===== src/rtl/fdt_programmable.sv =====
// rtl/fdt_programmable.sv - programmable ISO 14443-3A PICC frame-delay-time trigger generator
// Optional FDT_TX_READY_EN adds tx_ready/late and a DEFER state that retries on later 128-tick slots.
module fdt_programmable #(
  parameter int N_WIDTH       = 8,
  parameter int TIMING_ADJUST = 0,
  parameter int N_MIN         = 9
) (
  input  logic               clk,
  input  logic               rst_n,
  input  logic               pause_n_synchronised,
  input  logic               last_rx_bit,
  input  logic [N_WIDTH-1:0] n_value,
  input  logic               enable,
`ifdef FDT_TX_READY_EN
  input  logic               tx_ready,
  output logic               late,
`endif
  output logic               trigger,
  output logic               counting
);

  localparam int CW = N_WIDTH + 8;
  localparam logic [N_WIDTH-1:0] N_MIN_W = N_WIDTH'(N_MIN);

  typedef enum logic [1:0] {
    IDLE     = 2'd0,
    PAUSED   = 2'd1,
    COUNTING = 2'd2,
    DEFER    = 2'd3
  } state_t;

  state_t             state;
  logic               pause_q;
  logic [N_WIDTH-1:0] n_lat;
  logic [CW-1:0]      counter;
  logic [CW-1:0]      target;
  logic               pause_rise;
  logic               pause_fall;
  logic               target_hit;
`ifdef FDT_TX_READY_EN
  logic [6:0]         slot;
`endif

  assign pause_rise = pause_n_synchronised & ~pause_q;
  assign pause_fall = ~pause_n_synchronised & pause_q;

  always_comb begin
    target = {1'b0, n_lat, 7'd0} + (last_rx_bit ? CW'(84) : CW'(20)) - CW'(TIMING_ADJUST);
  end

  // counter holds the number of edges since the one just before the pause rise,
  // so the registered trigger lands exactly on that edge + target
  assign target_hit = (counter == target - CW'(1));

  always_ff @(posedge clk or negedge rst_n) begin
    if (!rst_n) begin
      state    <= IDLE;
      pause_q  <= 1'b0;
      n_lat    <= N_MIN_W;
      counter  <= '0;
      trigger  <= 1'b0;
      counting <= 1'b0;
`ifdef FDT_TX_READY_EN
      late     <= 1'b0;
      slot     <= '0;
`endif
    end else begin
      pause_q <= pause_n_synchronised;
      trigger <= 1'b0;
`ifdef FDT_TX_READY_EN
      late    <= 1'b0;
`endif
      if (!enable) begin
        state    <= IDLE;
        counter  <= '0;
        counting <= 1'b0;
      end else begin
        case (state)
          IDLE: begin
            counter  <= '0;
            counting <= 1'b0;
            if (pause_fall) state <= PAUSED;
          end
          PAUSED: begin
            counter <= '0;
            if (pause_rise) begin
              state    <= COUNTING;
              counter  <= CW'(1);
              counting <= 1'b1;
              n_lat    <= (n_value < N_MIN_W) ? N_MIN_W : n_value;
            end
          end
          COUNTING: begin
            if (pause_fall) begin
              state    <= PAUSED;
              counter  <= '0;
              counting <= 1'b0;
            end else if (target_hit) begin
`ifdef FDT_TX_READY_EN
              if (tx_ready) begin
                trigger  <= 1'b1;
                state    <= IDLE;
                counter  <= '0;
                counting <= 1'b0;
              end else begin
                late    <= 1'b1;
                state   <= DEFER;
                slot    <= '0;
                counter <= counter + CW'(1);
              end
`else
              trigger  <= 1'b1;
              state    <= IDLE;
              counter  <= '0;
              counting <= 1'b0;
`endif
            end else begin
              counter <= counter + CW'(1);
            end
          end
`ifdef FDT_TX_READY_EN
          DEFER: begin
            if (pause_fall) begin
              state    <= PAUSED;
              counter  <= '0;
              counting <= 1'b0;
            end else if (slot == 7'd127 && tx_ready) begin
              trigger  <= 1'b1;
              state    <= IDLE;
              counter  <= '0;
              counting <= 1'b0;
            end else begin
              counter <= counter + CW'(1);
              slot    <= slot + 7'd1;
            end
          end
`endif
          default: begin
            state    <= IDLE;
            counter  <= '0;
            counting <= 1'b0;
          end
        endcase
      end
    end
  end

endmodule


===== config.mk =====
export PLATFORM = asap7
export DESIGN_NAME = fdt_programmable
export DESIGN_NICKNAME = d
export VERILOG_FILES = /design/src/rtl/fdt_programmable.sv
export SDC_FILE = /design/constraint.sdc
export NUM_CORES = 1
export LEC_CHECK = 0
export ABC_CLOCK_PERIOD_IN_PS = 200
export BUFFER_PORTS_ARGS = -buffer_cell BUFx2_ASAP7_75t_R
export CAP_MARGIN = 30
export CORE_MARGIN = 2.5
export CORE_UTILIZATION = 38
export CORNER = BC
export CTS_BUF_LIST = BUFx8_ASAP7_75t_R
export CTS_CLUSTER_SIZE = 30
export DETAILED_ROUTE_END_ITERATION = 8
export SYNTH_ARGS = -nofsm -noshare
export SYNTH_HDL_FRONTEND = slang
export SYNTH_SLANG_ARGS = --single-unit
export TNS_END_PERCENT = 20

===== constraint.sdc =====
# times in ps, capacitances in fF
create_clock -name clk -period 200 [get_ports clk]
set_input_delay 40 -clock clk [delete_from_list [all_inputs] [get_ports clk]]
set_output_delay 40 -clock clk [all_outputs]
set_load 0.5 [all_outputs]

; Word level (Yosys, flattened, before mapping)
; Cells that the tools add are included.
[word_totals]
ff_bits = 29
input_bits = 13
output_inout_bits = 2
elab_cells = 46
[classes]
add_sub_neg = 3
magnitude_cmp = 1
n_eq_ne = 6
mux = 22
bitwise_logic = 4
n_reduce_logical = 4
[op_table]
columns = operator, count
row1 = 16-bit 2-to-1 mux, 3
row2 = 16-bit one-hot mux with 2 select lines, 1
row3 = 15-bit by 7-bit adder with 16-bit output, 1
row4 = 16-bit by 1-bit adder with 16-bit output (second input constant), 1
row5 = 16-bit equality test, 1
row6 = 16-bit by 1-bit subtractor with 16-bit output (second input constant), 1
row7 = 2-bit 2-to-1 mux, 5
row8 = 1-bit 2-to-1 mux, 9
row9 = 8-bit by 4-bit less-than comparator with 1-bit output (second input constant), 1
row10 = 8-bit 2-to-1 mux, 1
row11 = 7-bit 2-to-1 mux, 1
row12 = 3-bit != test (second input constant), 2
row13 = 2-bit one-hot mux with 3 select lines, 1
row14 = 3-bit AND reduction, 2
row15 = 4-bit != test (second input constant), 1
row16 = 1-bit AND, 2
row17 = 2-bit by 1-bit equality test with 1-bit output (second input constant), 1
row18 = 2-bit equality test (second input constant), 1
row19 = 2-bit zero test, 1
row20 = 1-bit inverter, 2
row21 = 1-bit one-hot mux with 2 select lines, 1
row22 = 2-bit AND reduction, 1

; Logic depth before layout (Yosys ltp)
; Gate-level depths: netlist (run 1).
[depth]
word_depth = 8
mapped_depth = 6
ltp_nobuf = 5

; Worst setup path after synthesis (run 1)
; No wires, ideal clock.
[synth_timing]
path_kind = flip-flop to flip-flop
from = register counter[0]
to = register counter[15]
setup_time_ps = 14.6
arrival_time_ps = 205.8
required_ps = 185.4
path_slack_ps = -20.4
path_stages_with_launch = 6
period_less_slack_ps = 220.4
path_cell_list = DFFASRHQNx1 > OR5x1 > OR3x2 > OR5x1 > XOR2x2 > AND2x4
[synth_via]
elab_chain_cells = 5
[synth_rtl]
columns = item, line_no
row1 = start: declaration, 35  ; logic [CW-1:0] counter;
row2 = start signal: assignment, 118  ; counter <= counter + CW'(1);
row3 = 16-bit by 1-bit adder with 16-bit output / 16-bit equality test (equally long branches), "118, 53"
row4 = 16-bit 2-to-1 mux *, 98  ; end else if (target_hit) begin
row5 = 16-bit 2-to-1 mux *, 94  ; if (pause_fall) begin
row6 = 16-bit one-hot mux with 2 select lines *, 78  ; case (state)
row7 = 16-bit 2-to-1 mux *, 73  ; if (!enable) begin
; Mark *: on every way between the ends. The rest lies on a longest branch, timed or not.
; A chain may end at the register's enable or synchronous reset.

; Worst setup path after layout (run 1)
[layout_timing]
from = register counter[1]
to = register counter[13]
; The elaborated chain is that of the path after synthesis.

==> reports/qor.yml, run 1 <==
outcome:
  status: "finished clean"
pwr:
  vdd_drop_max_uv: 5198
  power_leakage_nw: 14.59
  p_per_area_mw_per_mm2: 17560
logic_synthesis:
  synth_top_area_share_pct: 51.50
  synthCells: 133
  synth-warning-count: 1
  synth.distinct_cells: 27
  synthFlopType: "DFFASRHQNx1"
  synth.cells.most_frequent: "DFFASRHQNx1 (29), AND3x1 (15), NAND2x1 (13), INVx1 (11), XNOR2x2 (8)"
  syn-cell-area_um2: 21.35
  async_reset_ff_share_pct: 100.0
  synth_seq_area_share_pct: 51.50
  yosys.area.top_type: "DFFASRHQNx1"
  synth.most_common_cell: "DFFASRHQNx1"
  synthTopCellsByArea: "DFFASRHQNx1 (52%), AND3x1 (6.1%), XNOR2x2 (6.0%)"
  ys_seq_elements: 29
  syn_area_per_cell_um2: 0.1605
sta:
  drv_slew: 0
  fmax_mhz: 5089
  worst_slack_ps: 3.484
  tightest_slew_ps: 67.68
  slew_headroom_pct: 78.85
  hold_viol: 0
  whs_ps: 7.714
  grt_setup_unrepaired: "false"
  final.period_utilization_pct: 98.26
  setup_viol: 0
  finalClockSkew_ps: 1.667
  period_minus_slack_ps: 196.5
setup_path:
  critPathLaunch: "counter[1]"
  reg2reg_to: "counter[13]"
  r2r_start: "counter[1]"
  end_kind: "flip-flop"
  critPathLaunchType: "flip-flop"
  r2r_slack_ps: 3
  arrival_ps: 218
  crit_required_ps: 222
  crit_type: "flip-flop to flip-flop"
  worst-path-max-fanout: 5
  reg2regPathDepth: 5
  crit_end: "counter[13]"
drt:
  postRouteAntennaNets: 0
  viasPerCell: 5.582
  num_vias: 1401
  drt_wl_total_um: 384
  firstDrtPassIters: 2
  drc: 0
  wl_per_cell_um: 1.530
  first_iter_violations: 40
clock_tree:
  clk_latency_ps: 35
  cts_buffer_depth: 2
  cts_buffers: 5
  cts-root-buf: "BUFx8"
  cts_sinks: 29
  cts_hold_buf: 0
  clk_pin_slew_worst_paths_ps: 11
  tritoncts: "done"
  cts-resized-gates: 0
  postCtsSetupRepairBufs: 0
  cts_max_level: 2
layout:
  final_nets: 209
  area_growth_pct: 29.51
  diodes: 0
  drive_gt1_share_pct: 33.50
job:
  cap_violations: 0
min_path:
  hp-class: "primary input to flip-flop"
  whs_path_depth: 1
global_route:
  track_usage_pct: 3.259
  first_global_vias: 1313
  grt_overflow_total: 0
  grt_pass1_wl_um: 641
  grt_max_degree: 20
place:
  io_buffers: 14
  dp_hpwl_um: 305.2
  finalWeightedCongestion: 0.5629
  pre_cts_slack_ps: 4.213
die:
  core_area_um2: 54.33
  num_io_pins: 15
  die_area_um2: 156.1
  die_y_um: 12.49
  start_util_pct: 39.29
  core.rowCount: 27
  die_w_um: 12.49
-- sequential cells by signal, indices dropped and copies added (netlist names) --
| name | count |
|---|---|
| counter | 16 |
| counting | 1 |
| n_lat | 8 |
| pause_q | 1 |
| state | 2 |
| trigger | 1 |
-- layout make-up --
| type | count | area, µm² |
|---|---|---|
| Fill cell | 287 | 26.68 |
| Sequential cell | 29 | 10.99 |
| Multi-Input combinational cell | 90 | 9.681 |
| Timing Repair Buffer | 30 | 2.479 |
| Tap cell | 54 | 1.575 |
| Tie cell | 29 | 1.268 |
| Clock buffer | 6 | 1.050 |
| Inverter | 11 | 0.4811 |
| Clock inverter | 2 | 0.1166 |
-- worst min path at each step --
stage,start,endpoint,slack (ps)
after global routing,pause_n_synchronised,pause_q,6
final,pause_n_synchronised,pause_q,8
after detailed placement,n_lat[0],n_lat[0],40
after CTS,pause_n_synchronised,pause_q,7
after global placement,n_lat[0],n_lat[0],40
after floorplan,rst_n,n_lat[0],14
-- cells by family after synthesis --
logic type / count (synthesis) / synth area share (%)
AO/OA/AOI/OAI: 17 / 8.880
XOR/XNOR: 13 / 9.768
buffers and inverters: 13 / 2.937
flip-flops: 29 / 51.50
other: 1 / 0.2049
AND/OR/NAND/NOR: 60 / 26.71
-- report_power, final --
group / internal [mW] / switching, mW
Sequential: 0.170 / 0.0165
Clock: 0.139 / 0.0828
Combinational: 0.0471 / 0.0306
-- metal layers --
metal,up-vias,track usage (%),routed length (µm)
M6,0,0,0
M7,-,0,0
M1,548,-,-
M2,787,6.916,149
M3,52,5.932,178
M4,14,1.642,29
M5,0,1.491,26
-- cells in the final DEF (no fill, tap or decap), drive strengths merged --
master / instances
BUF: 36
DFFASRHQN: 29
TIEHI: 29
AND3: 15
NAND2: 13
INV: 13
XNOR2: 8
AO21: 6
OR2: 6
OR3: 6
XOR2: 5
AND2: 5
AND4: 4
NOR2: 4
OR4: 4
OAI21: 3
AOI21: 2
OR5: 2
OA21: 2
AO22: 2
AND5: 1
AOI22: 1
AOI211: 1
-- critical path, stage by stage (launching register included) --
cell and delay [ps]:
DFFASRHQNx1 42, OR5x1 37, OR3x2 30, OR3x4 36
XOR2x2 24, AND2x2 14
-- stage by stage --
step | setup TNS, ps | total power, mW | instances | cell area [µm²] | util, %
floorplan | -31.06 | 0.2487 | 161 | 22.57 | -
global placement | 0 | 0.2667 | 243 | 26.48 | 48.74
detailed placement | 0 | 0.2672 | 243 | 26.48 | 48.74
CTS | 0 | 0.4882 | 251 | 27.64 | 50.89
global route | 0 | 0.5038 | 251 | 27.64 | 50.89
finish | 0 | 0.4855 | 251 | 27.64 | 50.89
Power figures use the tool's default switching activity.
==> run 2: changes to the inputs <==
ABC_CLOCK_PERIOD_IN_PS = 160   (was 200)
clock period = 160 ps   (was 200 ps; I/O delays follow)
==> reports/qor.yml, run 2 (synthesis gave the netlist of run 1 again) <==
die:
  die_y_um: 12.49
  start_util_pct: 39.29
  core.rowCount: 27
  die_w_um: 12.49
  die_area_um2: 156.1
  core_area_um2: 54.33
  num_io_pins: 15
setup_path:
  worst-path-max-fanout: 5
  crit_buf_inv: 0
  arrival_ps: 221
  crit_family: "simple AND/OR/NAND/NOR gates"
  critPathLaunchType: "flip-flop"
  cp_cell_sequence: "OR5x1, OR3x2, OR3x4, XOR2x2, AND2x2"
  slowest_stage: "DFFASRHQNx1"
  crit_type: "flip-flop to flip-flop"
  slowest_delay_ps: 42
  crit_required_ps: 182
  end_kind: "flip-flop"
drt:
  firstDrtPassIters: 2
  drc: 0
  drt_wl_total_um: 423
  postRouteAntennaNets: 0
  num_vias: 1541
  viasPerCell: 5.583
  wl_per_cell_um: 1.533
  first_iter_violations: 33
global_route:
  grt_overflow_total: 0
  track_usage_pct: 3.534
  grt_max_degree: 23
  first_global_vias: 1457
  grt_pass1_wl_um: 693
place:
  dp_hpwl_um: 336.9
  finalWeightedCongestion: 0.5659
  pre_cts_slack_ps: -38.89
  io_buffers: 14
sta:
  slew_headroom_pct: 76.07
  grt_setup_unrepaired: "true"
  drv_slew: 0
  fmax_mhz: 5041
  tightest_slew_ps: 76.57
  finalClockSkew_ps: 1.603
  setup_viol: 19
  final.period_utilization_pct: 124.0
  worst_slack_ps: -38.37
  hold_viol: 0
  period_minus_slack_ps: 198.4
clock_tree:
  cts_hold_buf: 0
  cts-root-buf: "BUFx8"
  cts_sinks: 29
  cts_max_level: 2
  clk_latency_ps: 35
  cts_buffers: 5
  cts_buffer_depth: 2
  clk_pin_slew_worst_paths_ps: 11
  tritoncts: "done"
pwr:
  p_per_area_mw_per_mm2: 21170
  vdd_drop_max_uv: 4956
  power_leakage_nw: 18.17
  power.total_mw: 0.6381
layout:
  seqCellArea_um2: 10.99
  multi_input_area_um2: 9.754
  final_nets: 234
  largest_reg_flops: 16
  fillCellCount: 264
  final_util_pct: 55.47
  area_growth_pct: 41.19
  layout_common_cells: "BUFx3 (36), DFFASRHQNx1 (29), TIEHIx1 (29)"
  diodes: 0
  largest-register: "counter"
  drive_gt1_share_pct: 41.44
  reg_top3: "counter x16, n_lat x8, state x2"
  layout_commonest_cell: "BUFx3"
outcome:
  violations: "negative setup slack"
  status: "finished with violations"
min_path:
  hp-class: "primary input to asynchronous set/reset pin"
job:
  cap_violations: 0
-- run 2: path summary, 6_finish.rpt --
path / from / cells past startpoint / slack, ps / endpoint
worst max register to register: counter[1] / 5 / -38 / counter[13]
min in group clk: n_value[1] / 2 / 9 / n_lat[1]
worst max-delay path: counter[1] / 5 / -38 / counter[13]
max in group asynchronous: rst_n / 2 / 105 / counter[4]
worst min register to register: n_lat[3] / 2 / 52 / n_lat[3]
worst min-delay path: rst_n / 1 / 5 / counting
-- run 2: through the flow --
| step | cell area [µm²] | TNS (ps) | std cells | hold WS [ps] |
|---|---|---|---|---|
| after floorplan | 22.57 | -489.3 | 161 | 6.208 |
| after global placement | 28.17 | -410.7 | 261 | 44.70 |
| after detailed placement | 28.17 | -455.7 | 261 | 44.14 |
| after CTS | 29.86 | -421.7 | 273 | 7.361 |
| after global routing | 30.14 | -512.3 | 276 | 6.192 |
| final | 30.14 | -420.0 | 276 | 4.825 |
-- run 2: metal layers --
| layer | vias to the layer above | global-route usage (%) | wire length, µm |
|---|---|---|---|
| M1 | 598 | - | - |
| M7 | - | 0 | 0 |
| M4 | 17 | 1.668 | 33 |
| M5 | 0 | 1.278 | 20 |
| M2 | 860 | 7.123 | 156 |
| M3 | 66 | 7.099 | 212 |
| M6 | 0 | 0 | 0 |
-- run 2: timing repair --
action	CTS	global route
setup buffers	4	3
hold endpoints to repair	0	0
endpoints found under the setup margin	19	21
resized for setup	3	1
pin swaps	18	5
-- run 2: layout make-up --
cell class	count	area share [%]
inverters	11	1.597
tie cells	29	4.209
clock buffers	6	3.483
clock inverters	2	0.3870
repair buffers	55	16.26
flip-flops and latches	29	36.48
multi-input cells	90	32.37
well taps	54	5.225
-- run 2: power by group --
part	switching [mW]	internal, mW	leakage [nW]
registers	0.0177	0.212	3.08
logic	0.0480	0.0816	14.1
clock network	0.105	0.173	0.978
-- run 2: worst reg2reg max path, stage delays in order (launching register included) --
cell and delay [ps]:
DFFASRHQNx1 42, OR5x1 38, OR3x2 31, OR3x4 37
XOR2x2 25, AND2x2 14
==> run 3: changes to the inputs <==
--- a/config.mk
+++ b/config.mk
@@ -10,3 +10,3 @@
 export CAP_MARGIN = 30
-export CORE_MARGIN = 2.5
+export CORE_MARGIN = 1
 export CORE_UTILIZATION = 38
==> constraint.sdc (replaced) <==
# times in ps, capacitances in fF
create_clock -name clk -period 160 [get_ports clk]
set_input_delay 24 -clock clk [delete_from_list [all_inputs] [get_ports clk]]
set_output_delay 24 -clock clk [all_outputs]
set_load 0.5 [all_outputs]
==> reports/qor.yml, run 3 (synthesis gave the netlist of run 1 again) <==
sta:
  final.period_utilization_pct: 125.8
  worst_slack_ps: -41.27
  fmax_mhz: 4968
  hold_viol: 1
  final.setup.tns_ps: -475.4
  setup_viol: 19
  finalClockSkew_ps: 1.750
  grt_setup_unrepaired: "true"
  period_minus_slack_ps: 201.3
  drv_slew: 0
  whs_ps: -0.1595
  tightest_slew_ps: 81.84
  slew_headroom_pct: 74.42
layout:
  final_nets: 228
  diodes: 0
  area_growth_pct: 37.23
  final_util_pct: 53.92
  largest-register: "counter"
  largest_reg_flops: 16
  stdcell_count: 269
  layout_common_cells: "BUFx3 (32), DFFASRHQNx1 (29), TIEHIx1 (29)"
  reg_top3: "counter x16, n_lat x8, state x2"
  drive_gt1_share_pct: 39.53
  layout_commonest_cell: "BUFx3"
clock_tree:
  cts_max_level: 2
  cts_buffer_depth: 2
  tritoncts: "done"
  clk_latency_ps: 35
  clk_pin_slew_worst_paths_ps: 10
  cts-root-buf: "BUFx8"
  cts_sinks: 29
  cts_buffers: 5
setup_path:
  crit_type: "flip-flop to flip-flop"
  critPathLaunchType: "flip-flop"
  r2r_slack_ps: -41
  crit_required_ps: 181
  worst-path-max-fanout: 3
  arrival_ps: 222
  end_kind: "flip-flop"
global_route:
  track_usage_pct: 6.181
  grt_pass1_wl_um: 679
  grt_max_degree: 24
  grt_overflow_total: 0
  first_global_vias: 1526
die:
  num_io_pins: 15
  core.rowCount: 27
  die_y_um: 9.494
  die_area_um2: 90.14
  start_util_pct: 39.29
  core_area_um2: 54.33
  die_w_um: 9.494
drt:
  firstDrtPassIters: 2
  wl_per_cell_um: 1.550
  wl_m2_um: 155
  postRouteAntennaNets: 0
  drt_wl_total_um: 417
  viasPerCell: 5.654
  wl_m4_um: 21
  num_vias: 1521
  drc: 0
  first_iter_violations: 13
  dr_wl_m3_um: 223
pwr:
  p_per_area_mw_per_mm2: 21150
  power_leakage_nw: 16.85
  vdd_drop_max_uv: 5866
min_path:
  hp-class: "primary input to asynchronous set/reset pin"
place:
  dp_hpwl_um: 315.6
  pre_cts_slack_ps: -48.97
  place_inst: 256
  io_buffers: 14
  finalWeightedCongestion: 0.5910
job:
  cap_violations: 0
outcome:
  violations: "negative hold slack, negative setup slack"
  status: "finished with violations"
==> run 3: cell types whose count changed in the layout (fill, tap and decap cells not counted) <==
cell    delta
BUFx2      +1
OR2x4      +1
INVx3      -1
BUFx3      -4
OR2x6      -1
BUFx6f     -3
==> run 3: final timing paths <==
check                      startpoint          end  cells after the start
max                        counter[4]  counter[13]                      5
min                             rst_n   counter[4]                      1
max reg2reg                counter[4]  counter[13]                      5
min reg2reg                  n_lat[3]     n_lat[3]                      2
max in group asynchronous       rst_n  counter[12]                      2
min in group clk           n_value[1]     n_lat[1]                      2
==> run 3: what timing repair did <==
| item | 4_1_cts | 5_1_grt |
|---|---|---|
| hold buffers | 1 | 0 |
| setup buffers | 1 | 4 |
| pin swaps | 10 | 4 |
| endpoints found under the setup margin | 19 | 21 |
| endpoints found under the hold margin | 1 | 0 |
| resized for setup | 0 | 1 |
==> run 3: through the flow <==
stage / total power, mW / cell area, µm²
finish: 0.6194 / 29.29
global route: 0.6374 / 29.29
CTS: 0.6215 / 28.93
detailed placement: 0.3558 / 27.67
global placement: 0.3544 / 27.67
floorplan: 0.3109 / 22.57
==> run 3: layout make-up <==
| class | instances | area (µm²) |
|---|---|---|
| clock buffers | 6 | 1.050 |
| clock inverters | 1 | 0.04374 |
| fillers | 263 | 25.03 |
| inverters | 11 | 0.4811 |
| multi-input cells | 90 | 9.696 |
| flip-flops and latches | 29 | 10.99 |
| well taps | 54 | 1.575 |
| tie cells | 29 | 1.268 |
| repair buffers | 49 | 4.184 |
==> run 3: critical path, stage by stage, from the launching register on <==
cell	delay [ps]
DFFASRHQNx1	42
OR5x1	41
OR3x2	29
OR3x4	35
XOR2x2	25
AND2x2	14
==> run 3: report_power, final <==
group | leakage [nW] | total, mW | internal [mW] | switching (mW)
Sequential | 3.08 | 0.231 | 0.212 | 0.0185
Clock | 0.930 | 0.266 | 0.170 | 0.0955
Combinational | 12.8 | 0.123 | 0.0766 | 0.0460
==> run 3: routing by layer <==
| metal | part of all wire, % | vias up | track usage [%] |
|---|---|---|---|
| M5 | 4.1 | 0 | 2.303 |
| M4 | 5.0 | 14 | 2.664 |
| M1 | - | 585 | - |
| M6 | 0 | 0 | 0 |
| M2 | 37 | 870 | 11.85 |
| M3 | 53 | 52 | 13.23 |
| M7 | 0 | - | 0 |
